The PDK used here is ASAP7 with modified .lib files: the timing, capacitance and power values were changed, while the .lef, .gds and wire RC files are unchanged. All results below are for the modified .lib, and differ from what the original PDK gives.

File: src/rtl/jfpjc_pkg.sv
// Shared constants, state encoding and helpers for the JPEG entropy bit packer.
//   MARKER_PREFIX : byte value that must be followed by a stuffed byte
//   STUFF_BYTE    : byte inserted after every MARKER_PREFIX byte
//   MAX_CODE_LEN  : longest Huffman/amplitude code accepted in one word
package jfpjc_pkg;

   localparam logic [7:0]  MARKER_PREFIX = 8'hFF;
   localparam logic [7:0]  STUFF_BYTE    = 8'h00;
   localparam int unsigned MAX_CODE_LEN  = 16;

   localparam int unsigned ACC_W  = 32;
   localparam int unsigned CNT_W  = 6;
   localparam int unsigned CODE_W = 16;
   localparam int unsigned LEN_W  = 5;

   // Packer state encoding
   localparam logic [1:0] ST_RUN         = 2'd0;
   localparam logic [1:0] ST_FLUSH_PAD   = 2'd1;
   localparam logic [1:0] ST_FLUSH_DRAIN = 2'd2;
   localparam logic [1:0] ST_DONE        = 2'd3;

   // A right-justified code word and its length in bits
   typedef struct packed {
      logic [CODE_W-1:0] bits;
      logic [LEN_W-1:0]  len;
   } code_t;

   // Lengths above MAX_CODE_LEN saturate
   function automatic logic [LEN_W-1:0] clamp_len(input logic [LEN_W-1:0] len);
      return (len > LEN_W'(MAX_CODE_LEN)) ? LEN_W'(MAX_CODE_LEN) : len;
   endfunction

   // Zero every bit at or above position len
   function automatic logic [CODE_W-1:0] mask_code(input logic [CODE_W-1:0] bits,
                                                   input logic [LEN_W-1:0]  len);
      return bits & CODE_W'((17'd1 << len) - 17'd1);
   endfunction

endpackage

File: src/rtl/jpeg_bit_packer.sv
// JPEG entropy-coded segment bit packer.
// Packs variable-length codes MSB-first into bytes, inserts 0x00 after every
// emitted 0xFF (when STUFF_ENABLE != 0) and supports a pad-with-ones flush.
// Ports:
//   clock, reset_n        : clock, asynchronous active-low reset
//   in_valid/in_ready     : code word handshake (in_ready is combinational
//                           from registered state only)
//   in_bits[15:0]         : right-justified code, masked to in_length bits
//   in_length[4:0]        : code length 0..16 (larger values saturate at 16)
//   flush / flush_done    : pad-and-drain request / one-cycle completion pulse
//   out_valid/out_ready   : output byte handshake
//   out_byte[7:0]         : packed, stuffed byte stream
//   busy                  : state not RUN or any bit/byte still pending
module jpeg_bit_packer
   import jfpjc_pkg::*;
#(
   parameter int unsigned STUFF_ENABLE = 1
) (
   input  logic              clock,
   input  logic              reset_n,
   input  logic              in_valid,
   output logic              in_ready,
   input  logic [CODE_W-1:0] in_bits,
   input  logic [LEN_W-1:0]  in_length,
   input  logic              flush,
   output logic              flush_done,
   output logic              out_valid,
   input  logic              out_ready,
   output logic [7:0]        out_byte,
   output logic              busy
);

   logic [1:0]       state, state_nx;
   logic [ACC_W-1:0] acc, acc_nx;
   logic [CNT_W-1:0] bit_count, bit_count_nx;
   logic             stuff_pending, stuff_pending_nx;
   logic             out_valid_nx;
   logic [7:0]       out_byte_nx;
   logic             flush_done_nx;
   logic             busy_nx;

   code_t            ins;
   logic [2:0]       pad_len;
   logic [ACC_W-1:0] ins_word;
   logic [ACC_W-1:0] acc_sum;
   logic [CNT_W-1:0] count_sum;
   logic             accept;
   logic             load_slot;

   // Room for a full 16-bit code is guaranteed while bit_count <= 16
   assign in_ready = (state == ST_RUN) && (bit_count <= CNT_W'(MAX_CODE_LEN));

   // Next-state, datapath and output computation
   always_comb begin
      state_nx         = state;
      acc_nx           = acc;
      bit_count_nx     = bit_count;
      stuff_pending_nx = stuff_pending;
      out_valid_nx     = out_valid;
      out_byte_nx      = out_byte;
      ins              = '0;
      pad_len          = 3'd0 - bit_count[2:0];
      accept           = in_valid && in_ready;
      load_slot        = !out_valid || out_ready;

      // Insert either the accepted code or the flush padding ones
      if (accept) begin
         ins.bits = in_bits;
         ins.len  = clamp_len(in_length);
      end else if (state == ST_FLUSH_PAD) begin
         ins.bits = '1;
         ins.len  = LEN_W'(pad_len);
      end

      // Left-align the code at bit 31, then move it below the valid bits
      ins_word  = (ACC_W'(mask_code(ins.bits, ins.len)) << (6'd32 - 6'(ins.len))) >> bit_count;
      acc_sum   = acc | ins_word;
      count_sum = bit_count + CNT_W'(ins.len);

      acc_nx       = acc_sum;
      bit_count_nx = count_sum;

      // Output register: a pending stuff byte wins over accumulator bytes
      if (load_slot) begin
         if (stuff_pending) begin
            out_byte_nx      = STUFF_BYTE;
            out_valid_nx     = 1'b1;
            stuff_pending_nx = 1'b0;
         end else if (bit_count >= CNT_W'(8)) begin
            out_byte_nx      = acc[ACC_W-1 -: 8];
            out_valid_nx     = 1'b1;
            stuff_pending_nx = (STUFF_ENABLE != 0) && (acc[ACC_W-1 -: 8] == MARKER_PREFIX);
            acc_nx           = acc_sum << 8;
            bit_count_nx     = count_sum - CNT_W'(8);
         end else begin
            out_valid_nx = 1'b0;
         end
      end

      // Flush sequencing
      case (state)
         ST_RUN: begin
            if (flush) state_nx = ST_FLUSH_PAD;
         end
         ST_FLUSH_PAD: begin
            state_nx = ST_FLUSH_DRAIN;
         end
         ST_FLUSH_DRAIN: begin
            if (bit_count == '0 && !stuff_pending && !out_valid) state_nx = ST_DONE;
         end
         ST_DONE: begin
            state_nx     = ST_RUN;
            acc_nx       = '0;
            bit_count_nx = '0;
         end
         default: begin
            state_nx = ST_RUN;
         end
      endcase

      flush_done_nx = (state_nx == ST_DONE);
      busy_nx       = (state_nx != ST_RUN) || (bit_count_nx != '0) ||
                      stuff_pending_nx || out_valid_nx;
   end

   // State and output registers
   always_ff @(posedge clock or negedge reset_n) begin
      if (!reset_n) begin
         state         <= ST_RUN;
         acc           <= '0;
         bit_count     <= '0;
         stuff_pending <= 1'b0;
         out_valid     <= 1'b0;
         out_byte      <= 8'h00;
         flush_done    <= 1'b0;
         busy          <= 1'b0;
      end else begin
         state         <= state_nx;
         acc           <= acc_nx;
         bit_count     <= bit_count_nx;
         stuff_pending <= stuff_pending_nx;
         out_valid     <= out_valid_nx;
         out_byte      <= out_byte_nx;
         flush_done    <= flush_done_nx;
         busy          <= busy_nx;
      end
   end

endmodule

File: config.mk
export PLATFORM = asap7
export DESIGN_NAME = jpeg_bit_packer
export DESIGN_NICKNAME = d
export VERILOG_FILES = /design/src/rtl/jfpjc_pkg.sv /design/src/rtl/jpeg_bit_packer.sv
export SDC_FILE = /design/constraint.sdc
export NUM_CORES = 1
export LEC_CHECK = 0
export ABC_CLOCK_PERIOD_IN_PS = 1400
export BUFFER_PORTS_ARGS = -buffer_cell BUFx2_ASAP7_75t_R
export CAP_MARGIN = 20
export CELL_PAD_IN_SITES_DETAIL_PLACEMENT = 1
export CELL_PAD_IN_SITES_GLOBAL_PLACEMENT = 1
export CORE_ASPECT_RATIO = 0.75
export CORE_MARGIN = 1.5
export CORE_UTILIZATION = 54
export CORNER = TC
export CTS_BUF_LIST = BUFx8_ASAP7_75t_R
export DETAILED_ROUTE_END_ITERATION = 10
export GPL_ROUTABILITY_DRIVEN = 0
export PLACE_DENSITY = 0.88
export SKIP_LAST_GASP = 1
export SLEW_MARGIN = 20
export SYNTH_ARGS = -nofsm -noshare
export SYNTH_HDL_FRONTEND = slang
export SYNTH_SLANG_ARGS = --single-unit
export TC_NLDM_LIB_FILES = /design/modified/asap7sc7p5t_AO_RVT_TT_nldm_211120.lib /design/modified/asap7sc7p5t_INVBUF_RVT_TT_nldm_220122.lib /design/modified/asap7sc7p5t_OA_RVT_TT_nldm_211120.lib /design/modified/asap7sc7p5t_SIMPLE_RVT_TT_nldm_211120.lib /design/modified/asap7sc7p5t_SEQ_RVT_TT_nldm_220123.lib
File: constraint.sdc
# times in ps, capacitances in fF
create_clock -name clock -period 1400 [get_ports clock]
set_clock_uncertainty 15 [all_clocks]
set_input_delay 210 -clock clock [delete_from_list [all_inputs] [get_ports clock]]
set_output_delay 210 -clock clock [all_outputs]
set_load 0.5 [all_outputs]
File: asap7_excerpts/config.mk
# From asap7/config.mk (excerpt)
# The design's config.mk overrides what is set with ?=.
export DONT_USE_CELLS          = *x1p*_ASAP7* *xp*_ASAP7*
export DONT_USE_CELLS          += SDF* ICG*
export IO_PLACER_H             ?= M4
export IO_PLACER_V             ?= M5
export PLACE_DENSITY ?= 0.60
export MIN_ROUTING_LAYER       ?= M2
export MIN_CLK_ROUTING_LAYER   ?= M4
export MAX_ROUTING_LAYER       ?= M7
File: asap7_excerpts/tech.lef
# From asap7/lef/asap7_tech_1x_201209.lef (excerpt)
LAYER M2
  TYPE ROUTING ;
  DIRECTION HORIZONTAL ;
  WIDTH 0.018 ;
  PITCH 0.045 0.036 ;
END M2
LAYER M3
  TYPE ROUTING ;
  DIRECTION VERTICAL ;
  PITCH 0.036 ;
  WIDTH 0.018 ;
END M3
LAYER M4
  TYPE ROUTING ;
  DIRECTION HORIZONTAL ;
  PITCH 0.048 ;
  WIDTH 0.024 ;
END M4
LAYER M5
  TYPE ROUTING ;
  DIRECTION VERTICAL ;
  PITCH 0.048 ;
  WIDTH 0.024 ;
END M5
LAYER M6
  TYPE ROUTING ;
  DIRECTION HORIZONTAL ;
  PITCH 0.064 ;
  WIDTH 0.032 ;
END M6
LAYER M7
  TYPE ROUTING ;
  DIRECTION VERTICAL ;
  PITCH 0.064 ;
  WIDTH 0.032 ;
  TYPE ROUTING ;
  DIRECTION VERTICAL ;
END M7
# From asap7/lef/asap7sc7p5t_28_R_1x_220121a.lef (excerpt)
SITE asap7sc7p5t
  CLASS CORE ;
  SIZE 0.054 BY 0.270 ;
END asap7sc7p5t
File: asap7_excerpts/setRC.tcl
# From asap7/setRC.tcl (excerpt)
# Resistance in kohm and capacitance in fF, per um of wire. Final timing uses extracted values instead.
set_layer_rc -layer M2 -resistance 4.62311E-02 -capacitance 1.84542E-01
set_layer_rc -layer M3 -resistance 3.63251E-02 -capacitance 1.53955E-01
set_layer_rc -layer M4 -resistance 2.03083E-02 -capacitance 1.89434E-01
set_layer_rc -layer M5 -resistance 1.93005E-02 -capacitance 1.71593E-01
set_layer_rc -layer M6 -resistance 1.18619E-02 -capacitance 1.76146E-01
set_layer_rc -layer M7 -resistance 1.25311E-02 -capacitance 1.47030E-01
set_wire_rc -signal -resistance 3.23151E-02 -capacitance 1.73323E-01
set_wire_rc -clock -resistance 5.13971E-02 -capacitance 1.44549E-01
File: asap7_excerpts/modified/cells.lib
/* Modified .lib (not the original ASAP7 values) */
/* An excerpt, not the whole library; the values are the modified ones that the flow read. It holds,
   for a selection of cell families, the type with the most instances after synthesis. It also
   covers part of the worst setup path after synthesis. Delay tables are given for some arcs of that
   path, cut to the rows and columns near its slews and loads. Of an arc's conditions, only those
   that set its delay on the path are kept. The other tables are samples, cut to their first index
   points. Units and nominal conditions, the same in each file, are given once. Other cells,
   attributes and tables are omitted. */
/* /design/modified/asap7sc7p5t_AO_RVT_TT_nldm_211120.lib (modified) */
library (asap7sc7p5t_AO_RVT_TT_nldm_211120) {
  delay_model : table_lookup;
  capacitive_load_unit (1,ff);
  leakage_power_unit : "1pW";
  time_unit : "1ps";
  voltage_unit : "1V";
  nom_voltage : 0.7;
  lu_table_template (delay_template_7x7_x1) {
    variable_1 : input_net_transition;
    variable_2 : total_output_net_capacitance;
  }
  power_lut_template (power_template_7x7_x1) {
    variable_1 : input_transition_time;
    variable_2 : total_output_net_capacitance;
  }
  cell (AO21x1_ASAP7_75t_R) {
    area : 0.08748;
    leakage_power () {
      value : 160.16;
    }
    pin (Y) {
      direction : output;
      function : "(A1 * A2) + (B)";
      max_capacitance : 46.08;
      internal_power () {
        related_pin : "B";
        when : "(!A1 * !A2)";
        rise_power (power_template_7x7_x1) {
          index_1 ("5, 10, 20");
          index_2 ("0.72, 1.44");
          values ( \
            "0.108147, 0.112485", \
            "0.103696, 0.107789", \
            "0.0993345, 0.102784" \
          );
        }
      }
    }
    pin (A1) {
      direction : input;
      capacitance : 0.405898;
      rise_capacitance : 0.405898;
      fall_capacitance : 0.39966;
    }
    pin (A2) {
      direction : input;
      capacitance : 0.416115;
      rise_capacitance : 0.416115;
      fall_capacitance : 0.415815;
    }
    pin (B) {
      direction : input;
      capacitance : 0.416638;
      rise_capacitance : 0.412092;
      fall_capacitance : 0.416638;
    }
  }
  cell (AOI221x1_ASAP7_75t_R) {
    area : 0.20412;
    pin (Y) {
      direction : output;
      function : "(!A1 * !B1 * !C) + (!A1 * !B2 * !C) + (!A2 * !B1 * !C) + (!A2 * !B2 * !C)";
      max_capacitance : 46.08;
      timing () {
        related_pin : "A2";
        timing_sense : negative_unate;
        timing_type : combinational;
        when : "(A1 * !B1 * !B2 * !C)";
        cell_fall (delay_template_7x7_x1) {
          index_1 ("10, 20");
          index_2 ("0.72, 1.44, 2.88");
          values ( \
            "19.99, 25.2386, 35.4481", \
            "22.7922, 28.0661, 38.2184" \
          );
        }
      }
    }
    pin (A1) {
      direction : input;
      capacitance : 0.644062;
      rise_capacitance : 0.631866;
      fall_capacitance : 0.644062;
    }
    pin (A2) {
      direction : input;
      capacitance : 0.609887;
      rise_capacitance : 0.603555;
      fall_capacitance : 0.609887;
    }
    pin (B1) {
      direction : input;
      capacitance : 0.643831;
      rise_capacitance : 0.634748;
      fall_capacitance : 0.643831;
    }
    pin (B2) {
      direction : input;
      capacitance : 0.614007;
      rise_capacitance : 0.609477;
      fall_capacitance : 0.614007;
    }
    pin (C) {
      direction : input;
      capacitance : 0.634555;
      rise_capacitance : 0.634555;
      fall_capacitance : 0.634018;
    }
  }
}
/* /design/modified/asap7sc7p5t_INVBUF_RVT_TT_nldm_220122.lib (modified) */
library (asap7sc7p5t_INVBUF_RVT_TT_nldm_211120) {
  lu_table_template (delay_template_7x7_x1) {
    variable_1 : input_net_transition;
    variable_2 : total_output_net_capacitance;
  }
  cell (BUFx2_ASAP7_75t_R) {
    area : 0.0729;
    leakage_power () {
      value : 248.295;
    }
    pin (Y) {
      direction : output;
      function : "A";
      max_capacitance : 92.16;
    }
    pin (A) {
      direction : input;
      capacitance : 0.390024;
      rise_capacitance : 0.390024;
      fall_capacitance : 0.389988;
    }
  }
  cell (BUFx3_ASAP7_75t_R) {
    area : 0.08748;
    pin (Y) {
      direction : output;
      function : "A";
      max_capacitance : 92.16;
      timing () {
        related_pin : "A";
        timing_sense : positive_unate;
        timing_type : combinational;
        cell_rise (delay_template_7x7_x1) {
          index_1 ("40, 80");
          index_2 ("1.44, 2.88, 5.76");
          values ( \
            "36.903, 40.4194, 46.5545", \
            "47.064, 50.7717, 56.9637" \
          );
        }
      }
    }
    pin (A) {
      direction : input;
      capacitance : 0.459601;
      rise_capacitance : 0.459601;
      fall_capacitance : 0.459583;
    }
  }
  cell (INVx1_ASAP7_75t_R) {
    area : 0.04374;
    leakage_power () {
      value : 60.3674;
    }
    pin (Y) {
      direction : output;
      function : "!A";
      max_capacitance : 46.08;
      timing () {
        related_pin : "A";
        timing_sense : negative_unate;
        timing_type : combinational;
        cell_fall (delay_template_7x7_x1) {
          index_1 ("20, 40");
          index_2 ("2.88, 5.76");
          values ( \
            "23.0021, 34.6212", \
            "30.729, 43.8113" \
          );
        }
      }
    }
    pin (A) {
      direction : input;
      capacitance : 0.557935;
      rise_capacitance : 0.557935;
      fall_capacitance : 0.557682;
    }
  }
}
/* /design/modified/asap7sc7p5t_OA_RVT_TT_nldm_211120.lib (modified) */
library (asap7sc7p5t_OA_RVT_TT_nldm_211120) {
  lu_table_template (delay_template_7x7_x1) {
    variable_1 : input_net_transition;
    variable_2 : total_output_net_capacitance;
  }
  cell (OA21x2_ASAP7_75t_R) {
    area : 0.10206;
    leakage_power () {
      value : 204.495;
    }
    pin (Y) {
      direction : output;
      function : "(A1 * B) + (A2 * B)";
      max_capacitance : 92.16;
    }
    pin (A1) {
      direction : input;
      capacitance : 0.460388;
      rise_capacitance : 0.45413;
      fall_capacitance : 0.460388;
    }
    pin (A2) {
      direction : input;
      capacitance : 0.48546;
      rise_capacitance : 0.484657;
      fall_capacitance : 0.48546;
    }
    pin (B) {
      direction : input;
      capacitance : 0.475303;
      rise_capacitance : 0.475303;
      fall_capacitance : 0.469042;
    }
  }
  cell (OA31x2_ASAP7_75t_R) {
    area : 0.2187;
    pin (Y) {
      direction : output;
      function : "(A1 * B1) + (A2 * B1) + (A3 * B1)";
      max_capacitance : 92.16;
      timing () {
        related_pin : "A2";
        timing_sense : positive_unate;
        timing_type : combinational;
        cell_rise (delay_template_7x7_x1) {
          index_1 ("10, 20");
          index_2 ("1.44, 2.88");
          values ( \
            "25.2039, 28.8428", \
            "28.0422, 31.6623" \
          );
        }
      }
    }
    pin (A1) {
      direction : input;
      capacitance : 0.731857;
      rise_capacitance : 0.718417;
      fall_capacitance : 0.731857;
    }
    pin (A2) {
      direction : input;
      capacitance : 0.735643;
      rise_capacitance : 0.723549;
      fall_capacitance : 0.735643;
    }
    pin (A3) {
      direction : input;
      capacitance : 0.882821;
      rise_capacitance : 0.882821;
      fall_capacitance : 0.881601;
    }
    pin (B1) {
      direction : input;
      capacitance : 0.416494;
      rise_capacitance : 0.416494;
      fall_capacitance : 0.410061;
    }
  }
}
/* /design/modified/asap7sc7p5t_SIMPLE_RVT_TT_nldm_211120.lib (modified) */
library (asap7sc7p5t_SIMPLE_RVT_TT_nldm_211120) {
  lu_table_template (delay_template_7x7_x1) {
    variable_1 : input_net_transition;
    variable_2 : total_output_net_capacitance;
  }
  power_lut_template (power_template_7x7_x1) {
    variable_1 : input_transition_time;
    variable_2 : total_output_net_capacitance;
  }
  cell (AND2x2_ASAP7_75t_R) {
    area : 0.08748;
    leakage_power () {
      value : 196.22;
    }
    pin (Y) {
      direction : output;
      function : "(A * B)";
      max_capacitance : 92.16;
      internal_power () {
        related_pin : "B";
        rise_power (power_template_7x7_x1) {
          index_1 ("5, 10");
          index_2 ("1.44, 2.88");
          values ( \
            "0.131323, 0.137268", \
            "0.128786, 0.134666" \
          );
        }
      }
    }
    pin (A) {
      direction : input;
      capacitance : 0.517159;
      rise_capacitance : 0.517159;
      fall_capacitance : 0.50301;
    }
    pin (B) {
      direction : input;
      capacitance : 0.563165;
      rise_capacitance : 0.562847;
      fall_capacitance : 0.563165;
    }
  }
  cell (AND3x1_ASAP7_75t_R) {
    area : 0.08748;
    pin (Y) {
      direction : output;
      function : "(A * B * C)";
      max_capacitance : 46.08;
      timing () {
        related_pin : "C";
        timing_sense : positive_unate;
        timing_type : combinational;
        cell_rise (delay_template_7x7_x1) {
          index_1 ("10, 20, 40");
          index_2 ("0.72, 1.44, 2.88");
          values ( \
            "30.1127, 34.7531, 42.7649", \
            "32.2844, 36.9127, 44.9051", \
            "35.8827, 40.6246, 48.7371" \
          );
        }
      }
    }
    pin (A) {
      direction : input;
      capacitance : 0.631038;
      rise_capacitance : 0.630339;
      fall_capacitance : 0.631038;
    }
    pin (B) {
      direction : input;
      capacitance : 0.591726;
      rise_capacitance : 0.591726;
      fall_capacitance : 0.578978;
    }
    pin (C) {
      direction : input;
      capacitance : 0.59095;
      rise_capacitance : 0.59095;
      fall_capacitance : 0.577026;
    }
  }
  cell (FAx1_ASAP7_75t_R) {
    area : 0.20412;
    leakage_power () {
      value : 377.696;
    }
    pin (CON) {
      direction : output;
      function : "(!A * !B) + (!A * !CI) + (!B * !CI)";
      max_capacitance : 46.08;
      timing () {
        related_pin : "A";
        timing_sense : negative_unate;
        timing_type : combinational;
        cell_rise (delay_template_7x7_x1) {
          index_1 ("5, 10, 20");
          index_2 ("0.72, 1.44, 2.88");
          values ( \
            "17.875, 23.1185, 33.5483", \
            "19.3639, 24.6575, 35.0744", \
            "22.0281, 27.3151, 37.7735" \
          );
        }
      }
    }
    pin (SN) {
      direction : output;
      function : "(A * B * !CI) + (A * !B * CI) + (!A * B * CI) + (!A * !B * !CI)";
      max_capacitance : 46.08;
    }
    pin (A) {
      direction : input;
      capacitance : 1.38849;
      rise_capacitance : 1.3857;
      fall_capacitance : 1.38849;
    }
    pin (B) {
      direction : input;
      capacitance : 1.5175;
      rise_capacitance : 1.51685;
      fall_capacitance : 1.5175;
    }
    pin (CI) {
      direction : input;
      capacitance : 1.13579;
      rise_capacitance : 1.13415;
      fall_capacitance : 1.13579;
    }
  }
  cell (NAND2x1_ASAP7_75t_R) {
    area : 0.08748;
    leakage_power () {
      value : 119.519;
    }
    pin (Y) {
      direction : output;
      function : "(!A) + (!B)";
      max_capacitance : 46.08;
      timing () {
        related_pin : "A";
        timing_sense : negative_unate;
        timing_type : combinational;
        cell_rise (delay_template_7x7_x1) {
          index_1 ("5, 10, 20");
          index_2 ("0.72, 1.44, 2.88");
          values ( \
            "10.4809, 13.4747, 19.314", \
            "12.2134, 15.3055, 21.1254", \
            "15.9082, 18.942, 24.834" \
          );
        }
      }
    }
    pin (A) {
      direction : input;
      capacitance : 0.752539;
      rise_capacitance : 0.752539;
      fall_capacitance : 0.725018;
    }
    pin (B) {
      direction : input;
      capacitance : 0.752652;
      rise_capacitance : 0.751521;
      fall_capacitance : 0.752652;
    }
  }
  cell (NOR2x1_ASAP7_75t_R) {
    area : 0.08748;
    leakage_power () {
      value : 189.565;
    }
    pin (Y) {
      direction : output;
      function : "(!A * !B)";
      max_capacitance : 46.08;
      timing () {
        related_pin : "A";
        timing_sense : negative_unate;
        timing_type : combinational;
        cell_rise (delay_template_7x7_x1) {
          index_1 ("5, 10, 20");
          index_2 ("0.72, 1.44");
          values ( \
            "14.3391, 18.6737", \
            "16.6621, 21.031", \
            "20.3504, 25.2119" \
          );
        }
      }
    }
    pin (A) {
      direction : input;
      capacitance : 0.771047;
      rise_capacitance : 0.742082;
      fall_capacitance : 0.771047;
    }
    pin (B) {
      direction : input;
      capacitance : 0.783229;
      rise_capacitance : 0.783229;
      fall_capacitance : 0.781327;
    }
  }
  cell (OR3x1_ASAP7_75t_R) {
    area : 0.08748;
    leakage_power () {
      value : 141.265;
    }
    pin (Y) {
      direction : output;
      function : "(A) + (B) + (C)";
      max_capacitance : 46.08;
      timing () {
        related_pin : "C";
        timing_sense : positive_unate;
        timing_type : combinational;
        cell_rise (delay_template_7x7_x1) {
          index_1 ("5, 10, 20");
          index_2 ("0.72, 1.44, 2.88");
          values ( \
            "13.2574, 16.1502, 21.6128", \
            "14.8929, 17.8179, 23.289", \
            "17.8125, 20.6964, 26.1586" \
          );
        }
      }
    }
    pin (A) {
      direction : input;
      capacitance : 0.591509;
      rise_capacitance : 0.591509;
      fall_capacitance : 0.589412;
    }
    pin (B) {
      direction : input;
      capacitance : 0.553062;
      rise_capacitance : 0.541743;
      fall_capacitance : 0.553062;
    }
    pin (C) {
      direction : input;
      capacitance : 0.553348;
      rise_capacitance : 0.540973;
      fall_capacitance : 0.553348;
    }
  }
  cell (TIEHIx1_ASAP7_75t_R) {
    area : 0.04374;
    leakage_power () {
      value : 1.64845;
    }
    pin (H) {
      direction : output;
      function : "1";
    }
  }
  cell (XNOR2x2_ASAP7_75t_R) {
    area : 0.16038;
    leakage_power () {
      value : 368.998;
    }
    pin (Y) {
      direction : output;
      function : "(A * B) + (!A * !B)";
      max_capacitance : 92.16;
      timing () {
        related_pin : "A";
        timing_sense : positive_unate;
        timing_type : combinational;
        when : "B";
        cell_rise (delay_template_7x7_x1) {
          index_1 ("5, 10");
          index_2 ("1.44, 2.88, 5.76");
          values ( \
            "27.0364, 31.5991, 39.4349", \
            "28.4619, 33.024, 40.8613" \
          );
        }
      }
    }
    pin (A) {
      direction : input;
      capacitance : 0.904569;
      rise_capacitance : 0.900605;
      fall_capacitance : 0.904569;
    }
    pin (B) {
      direction : input;
      capacitance : 0.874524;
      rise_capacitance : 0.874524;
      fall_capacitance : 0.777266;
    }
  }
}
/* /design/modified/asap7sc7p5t_SEQ_RVT_TT_nldm_220123.lib (modified) */
library (asap7sc7p5t_SEQ_RVT_TT_nldm_220123) {
  lu_table_template (delay_template_7x7) {
    variable_1 : input_net_transition;
    variable_2 : total_output_net_capacitance;
  }
  power_lut_template (passive_power_template_7x1) {
    variable_1 : input_transition_time;
  }
  cell (DFFASRHQNx1_ASAP7_75t_R) {
    area : 0.37908;
    leakage_power () {
      value : 343.38;
    }
    pin (QN) {
      direction : output;
      function : "IQN";
      max_capacitance : 46.08;
      timing () {
        related_pin : "CLK";
        timing_sense : non_unate;
        timing_type : rising_edge;
        cell_rise (delay_template_7x7) {
          index_1 ("5, 10");
          index_2 ("0.72, 1.44, 2.88");
          values ( \
            "46.6703, 51.3901, 59.1515", \
            "48.2397, 52.958, 60.7247" \
          );
        }
      }
    }
    pin (CLK) {
      direction : input;
      capacitance : 0.347174;
      rise_capacitance : 0.347174;
      fall_capacitance : 0.345822;
      internal_power () {
        when : "(!D * !RESETN * !SETN * !QN)";
        rise_power (passive_power_template_7x1) {
          index_1 ("5, 10, 20");
          values ( \
            "0.250993, 0.248262, 0.243674" \
          );
        }
      }
    }
    pin (D) {
      direction : input;
      capacitance : 0.421259;
      rise_capacitance : 0.421259;
      fall_capacitance : 0.419066;
    }
    pin (RESETN) {
      direction : input;
      capacitance : 0.554842;
      rise_capacitance : 0.554842;
      fall_capacitance : 0.552993;
    }
    pin (SETN) {
      direction : input;
      capacitance : 0.809588;
      rise_capacitance : 0.80793;
      fall_capacitance : 0.809588;
    }
    ff (IQN,IQNN) {
      clear : "!SETN";
      clocked_on : "CLK";
      next_state : "!D";
      preset : "!RESETN";
    }
  }
}
(results with the modified .lib)
Word level (Yosys, flattened, before mapping)
Cells that the tools add are included.
{ "totals": {"register_bits": 52, "inputBits": 26, "out_inout_bits": 12, "wordCells": 64} }
{ "op_classes": {"addsub": 5, "n_lt_le_gt_ge": 3, "n_eq_ne": 5, "n_shift": 3, "mux": 22, "n_bitwise": 2, "n_reduce_logical": 16} }
{ "op_table": {"columns": ["cell", "count"], "rows": [
  ["two-way mux 32 bit", 4],
  ["two-way mux 21 bit", 2],
  ["OR 32 bit", 1],
  ["<< shifter 16 x 6 -> 32 bit", 1],
  ["right shift 32 x 6 -> 32 bit", 1],
  ["two-way mux 6 bit", 4],
  ["bitwise AND 16 bit", 1],
  ["two-way mux 8 bit", 2],
  ["<< shifter 1 x 5 -> 16 bit, first input constant", 1],
  ["subtractor 16 x 1 -> 16 bit, second input constant", 1],
  ["== test 8 bit, second input constant", 1],
  ["one-hot mux 2 bit (4 select lines)", 1],
  ["adder 6 x 5 -> 6 bit", 1],
  ["== test 2 bit, second input constant", 3],
  [">= comparator 6 x 4 -> 1 bit, second input constant", 1],
  ["<= comparator 6 x 5 -> 1 bit, second input constant", 1],
  ["logical NOT 6 bit", 1],
  ["two-way mux 1 bit", 6],
  ["nonzero test 6 bit", 1],
  ["subtractor 6 x 4 -> 6 bit, second input constant", 1],
  ["subtractor 6 x 5 -> 6 bit, first input constant", 1],
  ["> comparator 5 bit, second input constant", 1],
  ["two-way mux 5 bit", 1],
  ["logical AND 1 bit", 4],
  ["other kinds (8)", 14]
]} }

Depth between registers and ports, before layout
{ "depth": {"depth_word": 14, "mapped_depth": 19, "ltp_nobuf": 14} }

Least setup slack after synthesis
OpenSTA, ideal clock, no wires.
{ "synth_timing": {"kind": "input-to-reg", "startpoint": "input in_length[4]", "endpoint": "register acc[14]", "setup_ps": 17.2, "t_arrival_ps": 745.5, "slack_ps": 622.3, "cell_stages": 16, "path_buffers": 4, "path_cell_list": "BUFx2 > INVx1 > AND2x2 > AOI22x1 > BUFx3 > BUFx2 > AND4x1 > OR3x1 > OA31x2 > AOI221x1 > AOI22x1 > AND3x1 > AO221x1 > AO21x1 > AO22x1 > BUFx2"} }
{ "synth_via": {"elab_chain_len": 13} }
{ "synth_lines": {"columns": ["element", "line", "rtl"], "rows": [
  ["from (decl)", "jpeg_bit_packer.sv:24", "input logic [LEN_W-1:0] in_length,"],
  ["> comparator 5 bit", "jfpjc_pkg.sv:30", "return (len > LEN_W'(MAX_CODE_LEN)) ? LEN_W'(MAX_CODE_LEN) : len;"],
  ["two-way mux 5 bit *", "jfpjc_pkg.sv:30", null],
  ["two-way mux 21 bit *", "jpeg_bit_packer.sv:67", "if (accept) begin"],
  ["<< shifter 1 x 5 -> 16 bit", "jfpjc_pkg.sv:36", "return bits & CODE_W'((17'd1 << len) - 17'd1);"],
  ["subtractor 16 x 1 -> 16 bit", "jfpjc_pkg.sv:36", null],
  ["bitwise AND 16 bit", "jfpjc_pkg.sv:36", null],
  ["<< shifter 16 x 6 -> 32 bit *", "jpeg_bit_packer.sv:76", "ins_word = (ACC_W'(mask_code(ins.bits, ins.len)) << (6'd32 - 6'(ins.len))) >> bit_count;"],
  ["right shift 32 x 6 -> 32 bit *", "jpeg_bit_packer.sv:76", null],
  ["OR 32 bit *", "jpeg_bit_packer.sv:77", "acc_sum = acc | ins_word;"],
  ["two-way mux 32 bit", "jpeg_bit_packer.sv:89", "end else if (bit_count >= CNT_W'(8)) begin"],
  ["two-way mux 32 bit", "jpeg_bit_packer.sv:85", "if (stuff_pending) begin"],
  ["two-way mux 32 bit *", "jpeg_bit_packer.sv:84", "if (load_slot) begin"],
  ["two-way mux 32 bit *", "jpeg_bit_packer.sv:101", "case (state)"],
  ["via acc_nx[14]", "jpeg_bit_packer.sv:34", "logic [ACC_W-1:0] acc, acc_nx;"],
  ["to (signal assigned)", "jpeg_bit_packer.sv:139", "acc <= acc_nx;"],
  ["to (decl)", "jpeg_bit_packer.sv:34", null]
]} }
Mark *: on every way through the listed nets, which the timed path passes. The rest lies on a longest branch.
A chain may end at the register's enable or synchronous reset.

Final worst setup path
{ "layout_timing": {"startpoint": "register bit_count[2]", "endpoint": "register acc[12]"} }
{ "layout_via": {"elab_chain_len": 14} }
{ "layout_lines": {"columns": ["element", "line", "rtl"], "rows": [
  ["from (decl)", "jpeg_bit_packer.sv:35", "logic [CNT_W-1:0] bit_count, bit_count_nx;"],
  ["from (signal assigned)", "jpeg_bit_packer.sv:140", "bit_count <= bit_count_nx;"],
  ["<= comparator 6 x 5 -> 1 bit", "jpeg_bit_packer.sv:51", "assign in_ready = (state == ST_RUN) && (bit_count <= CNT_W'(MAX_CODE_LEN));"],
  ["logical AND 1 bit", "jpeg_bit_packer.sv:51", null],
  ["logical AND 1 bit", "jpeg_bit_packer.sv:63", "accept = in_valid && in_ready;"],
  ["two-way mux 21 bit", "jpeg_bit_packer.sv:67", null],
  ["<< shifter 1 x 5 -> 16 bit", "jfpjc_pkg.sv:36", null],
  ["subtractor 16 x 1 -> 16 bit", "jfpjc_pkg.sv:36", null],
  ["bitwise AND 16 bit", "jfpjc_pkg.sv:36", null],
  ["<< shifter 16 x 6 -> 32 bit", "jpeg_bit_packer.sv:76", null],
  ["right shift 32 x 6 -> 32 bit", "jpeg_bit_packer.sv:76", null],
  ["OR 32 bit", "jpeg_bit_packer.sv:77", null],
  ["two-way mux 32 bit", "jpeg_bit_packer.sv:89", null],
  ["two-way mux 32 bit", "jpeg_bit_packer.sv:85", null],
  ["two-way mux 32 bit *", "jpeg_bit_packer.sv:84", null],
  ["two-way mux 32 bit *", "jpeg_bit_packer.sv:101", null]
]} }
Every way passes the cells marked *; elsewhere a longest branch is shown, timed or not.

Cells and area after synthesis, for the excerpt's cell types
{ "synth_cells_by_type": {"columns": ["lib_cell", "count", "area_um2"], "rows": [
  ["AO21x1", 57, 4.986],
  ["AND2x2", 54, 4.724],
  ["BUFx2", 53, 3.864],
  ["INVx1", 53, 2.318],
  ["DFFASRHQNx1", 52, 19.712],
  ["OA21x2", 43, 4.389],
  ["NAND2x1", 43, 3.762],
  ["AND3x1", 36, 3.149],
  ["OR3x1", 20, 1.750],
  ["NOR2x1", 14, 1.225],
  ["BUFx3", 13, 1.137],
  ["OA31x2", 8, 1.750],
  ["XNOR2x2", 5, 0.802],
  ["FAx1", 4, 0.816],
  ["AOI221x1", 2, 0.408],
  ["TIEHIx1", 1, 0.044],
  ["other types (31)", 223, 28.752],
  ["total", 681, 83.587]
]} }

Slew, load and delay along the worst setup path after synthesis
OpenSTA, ideal clock, no wires.
{ "synth_launch": {"kind": "input-to-reg", "port_arrival_ps": 210.0} }
{ "synth_path_arcs": {"columns": ["lib_cell", "pins", "edge_in_out", "input_slew_ps", "load_cap_fF", "arc_delay_ps", "t_out_ps"], "rows": [
  ["BUFx2", "A -> Y", "rise -> rise", 0.0, 3.77, 29.7, 239.7],
  ["INVx1", "A -> Y", "rise -> fall", 29.5, 3.35, 28.7, 268.3],
  ["AND2x2", "B -> Y", "fall -> fall", 35.1, 2.59, 39.4, 307.8],
  ["AOI22x1", "B1 -> Y", "fall -> rise", 17.6, 3.15, 30.7, 338.4],
  ["BUFx3", "A -> Y", "rise -> rise", 53.4, 5.27, 49.0, 387.4],
  ["BUFx2", "A -> Y", "rise -> rise", 29.8, 5.63, 49.0, 436.4],
  ["AND4x1", "B -> Y", "rise -> rise", 41.3, 0.54, 43.1, 479.5],
  ["OR3x1", "C -> Y", "rise -> rise", 17.0, 1.99, 21.9, 501.4],
  ["OA31x2", "A2 -> Y", "rise -> rise", 19.2, 2.82, 31.3, 532.7],
  ["AOI221x1", "A2 -> Y", "rise -> fall", 18.1, 2.62, 35.9, 568.6],
  ["AOI22x1", "B1 -> Y", "fall -> rise", 57.9, 1.60, 33.5, 602.1],
  ["AND3x1", "C -> Y", "rise -> rise", 37.8, 1.60, 41.1, 643.2],
  ["AO221x1", "B2 -> Y", "rise -> rise", 25.9, 0.41, 31.0, 674.1],
  ["AO21x1", "B -> Y", "rise -> rise", 14.2, 0.85, 20.8, 695.0],
  ["AO22x1", "B1 -> Y", "rise -> rise", 15.9, 0.39, 25.5, 720.4],
  ["BUFx2", "A -> Y", "rise -> rise", 12.3, 0.42, 25.0, 745.5]
]} }
{ "synth_path_end": {"t_arrival_ps": 745.5, "t_required_ps": 1367.8, "slack_ps": 622.3} }

(results with the modified .lib)
==> impl_metrics.csv <==
group,metric,value,unit
power,clkPwrFrac,5.9,%
sta,rsz0062_at_grt,"no",
clocking,clock_sinks,52,
placement,detailed_place_hpwl,1685,µm
clocking,postCtsSetupRepairBufs,0,
power,total_leakage_power,89.32,nW
clocking,cts-resized-gates,0,
critical_path,worst-path-buf-inv,2,
drt,wl_per_cell,2.821,µm
critical_path,worstSetupPathType,"reg -> reg",
yosys,ys_types,47,
sta,timing.fmax,1058,MHz
finish,post-route-util,57.12,%
yosys,syn_area,83.59,µm²
power,power_frac_seq,21.7,%
sta,final-hold-violation-count,0,
drt,drtPass1Iterations,4,
drt,routed_wirelength,2209,µm
finish,nFillCells,1111,
placement,numPortBuffers,37,
sta,setup_violations,0,
sta,fin_tns_setup,0,ps
power,comb_power_share,72.4,%
sta,min_period_over_period,67.52,%
floorplanning,design.core.area,150.7,µm²
clocking,clock_latency,74,ps
drt,vias,7084,
finish,areaGrowthSynthToFinish,2.965,%
clocking,clk_path_buf_depth,2,
placement,dp_cells,773,
finish,seq_area,19.71,µm²
power,peakVddDrop,0.001631,V
drt,drt_iter0_markers,211,
drt,ant_nets,0,
hold_path,hold_class,"reg -> reg",
power,total_power,0.4204,mW
global_routing,grt.total_usage,10.97,%
critical_path,crit_fanout,33,
sta,final_max_slew_viol_count,0,
critical_path,cp_data_arrival_time,997,ps
power,p_per_area,4885,mW/mm²
yosys,synth_area_per_cell,0.1227,µm²
yosys,async_reset_ff_share,100.0,%
finish,antenna_cells,0,
outcome,outcome,"complete, no violations",
floorplanning,die_w,17.37,µm
floorplanning,io_pins,38,
critical_path,start_kind,"register",
finish,final_layout_size_suffix_gt1_share,34.04,%
sta,max_slew_margin,27.00,%
finish,nNetsFinal,734,
critical_path,cp.required,1452,ps
power,p_int,0.2266,mW
sta,tightest_slew,233.6,ps
yosys,synth_cells,681,
flow_run,max-cap-violations,0,
global_routing,grt_max_degree,53,
power,p_sw,0.1937,mW
yosys,ys.flop_type,"DFFASRHQNx1",
sta,finalCriticalPeriod,945.2,ps
floorplanning,dieHeight,13.78,µm
power,switching_share,46.07,%
finish,multi_input_area,55.07,µm²
critical_path,end_kind,"register",
placement,placed_area,84.65,µm²
clocking,cts_buffers,5,
clocking,root_buffer,"BUFx8",
global_routing,grt_overflow,0,
clocking,cts_tree,"done",
yosys,synth_warnings,1,
floorplanning,rows,39,
clocking,clk_pin_slew,27,ps
critical_path,slowest_delay,140,ps
drt,vias_per_cell,9.047,
global_routing,grt_pass1_wl,3451,µm
yosys,yosysSeqAreaShare,23.58,%
critical_path,slowest_stage,"INVx1",
floorplanning,die-area,239.2,µm²
critical_path,critPathTopFamily,"simple AND/OR/NAND/NOR gates",
clocking,htree_levels,2,
finish,fin_cells,783,
clocking,hold_buffers,0,
finish,fin_area,86.07,µm²
drt,drc,0,
global_routing,grt_pass1_vias,6319,
critical_path,crit_path_cell_trace,"INVx1 > XNOR2x2 > AO32x1 > INVx1 > AND4x1 > NOR2x1 > AND2x2 > AOI22x1 > AOI22x1 > AO22x1 > AND2x2 > OR3x1 > AO22x2",
floorplanning,initial_utilization,55.47,%
yosys,ys_seq_elements,52,
-- Yosys cell counts (all sizes together) (11+ instances only) --
cell type | instances | area share, %
AND2 | 54 | 5.7
AND3 | 36 | 3.8
AND4 | 14 | 1.7
AO21 | 58 | 6.1
AO221 | 22 | 3.8
AO32 | 15 | 2.1
AOI21 | 13 | 1.8
BUF | 75 | 7.5
DFFASRHQN | 52 | 24
INV | 55 | 3.0
NAND2 | 43 | 4.5
NOR2 | 14 | 1.5
OA21 | 43 | 5.3
OA211 | 41 | 5.7
OAI21 | 19 | 2.7
OAI22 | 11 | 1.9
OR2 | 16 | 1.7
OR3 | 20 | 2.1
OR4 | 11 | 1.3
-- cell type report --
class                           instances  share of cell area [%]
Clock buffer                            5                   1.016
Clock inverter                          3                  0.2710
Inverter                               55                   2.880
Multi-Input combinational cell        498                   63.98
Sequential cell                        52                   22.90
Tap cell                               78                   2.643
Tie cell                               52                   2.643
Timing Repair Buffer                   40                   3.659
-- worst register-to-register path, delay by kind of cell, from the launching register on --
kind	cells	stage delay, ps
AOI/OAI and AO/OA	5	227
xor gates and xnor gates	1	73
buffers and inverters	2	239
DFF	1	134
and+or+nand+nor	5	252
-- stage by stage --
step / hold WS, ps / setup WS (ps)
global placement: 35.02 / 503.3
finish: 35.05 / 454.8
detailed placement: 35.21 / 478.0
global route: 36.54 / 426.9
floorplan: 33.57 / 622.3
CTS: 35.18 / 476.8
-- power groups by stage --
stage	Combinational, mW	Clock [mW]	Sequential, mW
floorplan	0.292	0	0.0764
global placement	0.290	0	0.0911
detailed placement	0.297	0	0.0920
CTS	0.298	0.0249	0.0909
global route	0.317	0.0265	0.0930
finish	0.304	0.0248	0.0914
-- kinds of logic after synthesis --
| logic type | after synthesis | synth area share, % |
|---|---|---|
| buf+inv | 130 | 10.48 |
| fa+ha+maj | 4 | 0.9768 |
| compound gates | 272 | 40.03 |
| other cells | 1 | 0.05233 |
| simple gates | 214 | 23.32 |
| xor+xnor | 8 | 1.552 |
| flops | 52 | 23.58 |
-- registers in the layout (all words and copies together), names as in the netlist --
signal,count
out_valid,1
busy,1
acc,32
bit_count,6
out_byte,8
flush_done,1
state,2
stuff_pending,1
-- final timing paths --
check / depth (start not counted) / start / slack [ps] / end
worst max-delay path: 13 / bit_count[2] / 455 / acc[12]
worst min-delay path: 1 / out_byte[1] / 35 / out_byte[1]
worst max register to register: 13 / bit_count[2] / 455 / acc[12]
worst min register to register: 1 / out_byte[1] / 35 / out_byte[1]
max in group asynchronous: 1 / reset_n / 1169 / acc[10]
min in group asynchronous: 1 / reset_n / 159 / out_byte[5]
-- layout by cell type, fill, tap and decap left out, types with 2 or more instances in the layout --
cell type    count
INVx5            2
BUFx6f           3
DFFASRHQNx1     52
OA211x2         41
AO221x1         22
XNOR2x2          5
NAND3x1          3
BUFx2           36
AND3x1          36
XOR2x2           2
AND2x2          54
TIEHIx1         52
AO211x2          6
OAI21x1         19
FAx1             4
INVx1           53
BUFx8            5
AOI221x1         2
AOI21x1         13
AND4x1          13
OA21x2          43
OR3x1           20
INVx2            2
OAI22x1         11
NOR3x1           2
OR4x1           11
AO31x2           3
OA22x2           4
AO32x1          15
NAND2x1         43
OA31x2           8
AOI22x1          9
OR2x2           16
AO21x1          57
AOI211x1         5
AO22x1           7
AO222x2          2
NOR2x1          14
-- metal layers --
layer / routed length, µm / vias up / global-route usage [%] / part of all wire, %
M4: 304 / 53 / 2.201 / 14
M2: 820 / 3938 / 28.64 / 37
M6: 1 / 0 / 0 / 0.045
M3: 1043 / 620 / 20.72 / 47
M5: 40 / 4 / 1.813 / 1.8
M1: - / 2469 / - / -
M7: 0 / - / 0 / 0
Power figures use the tool's default switching activity.
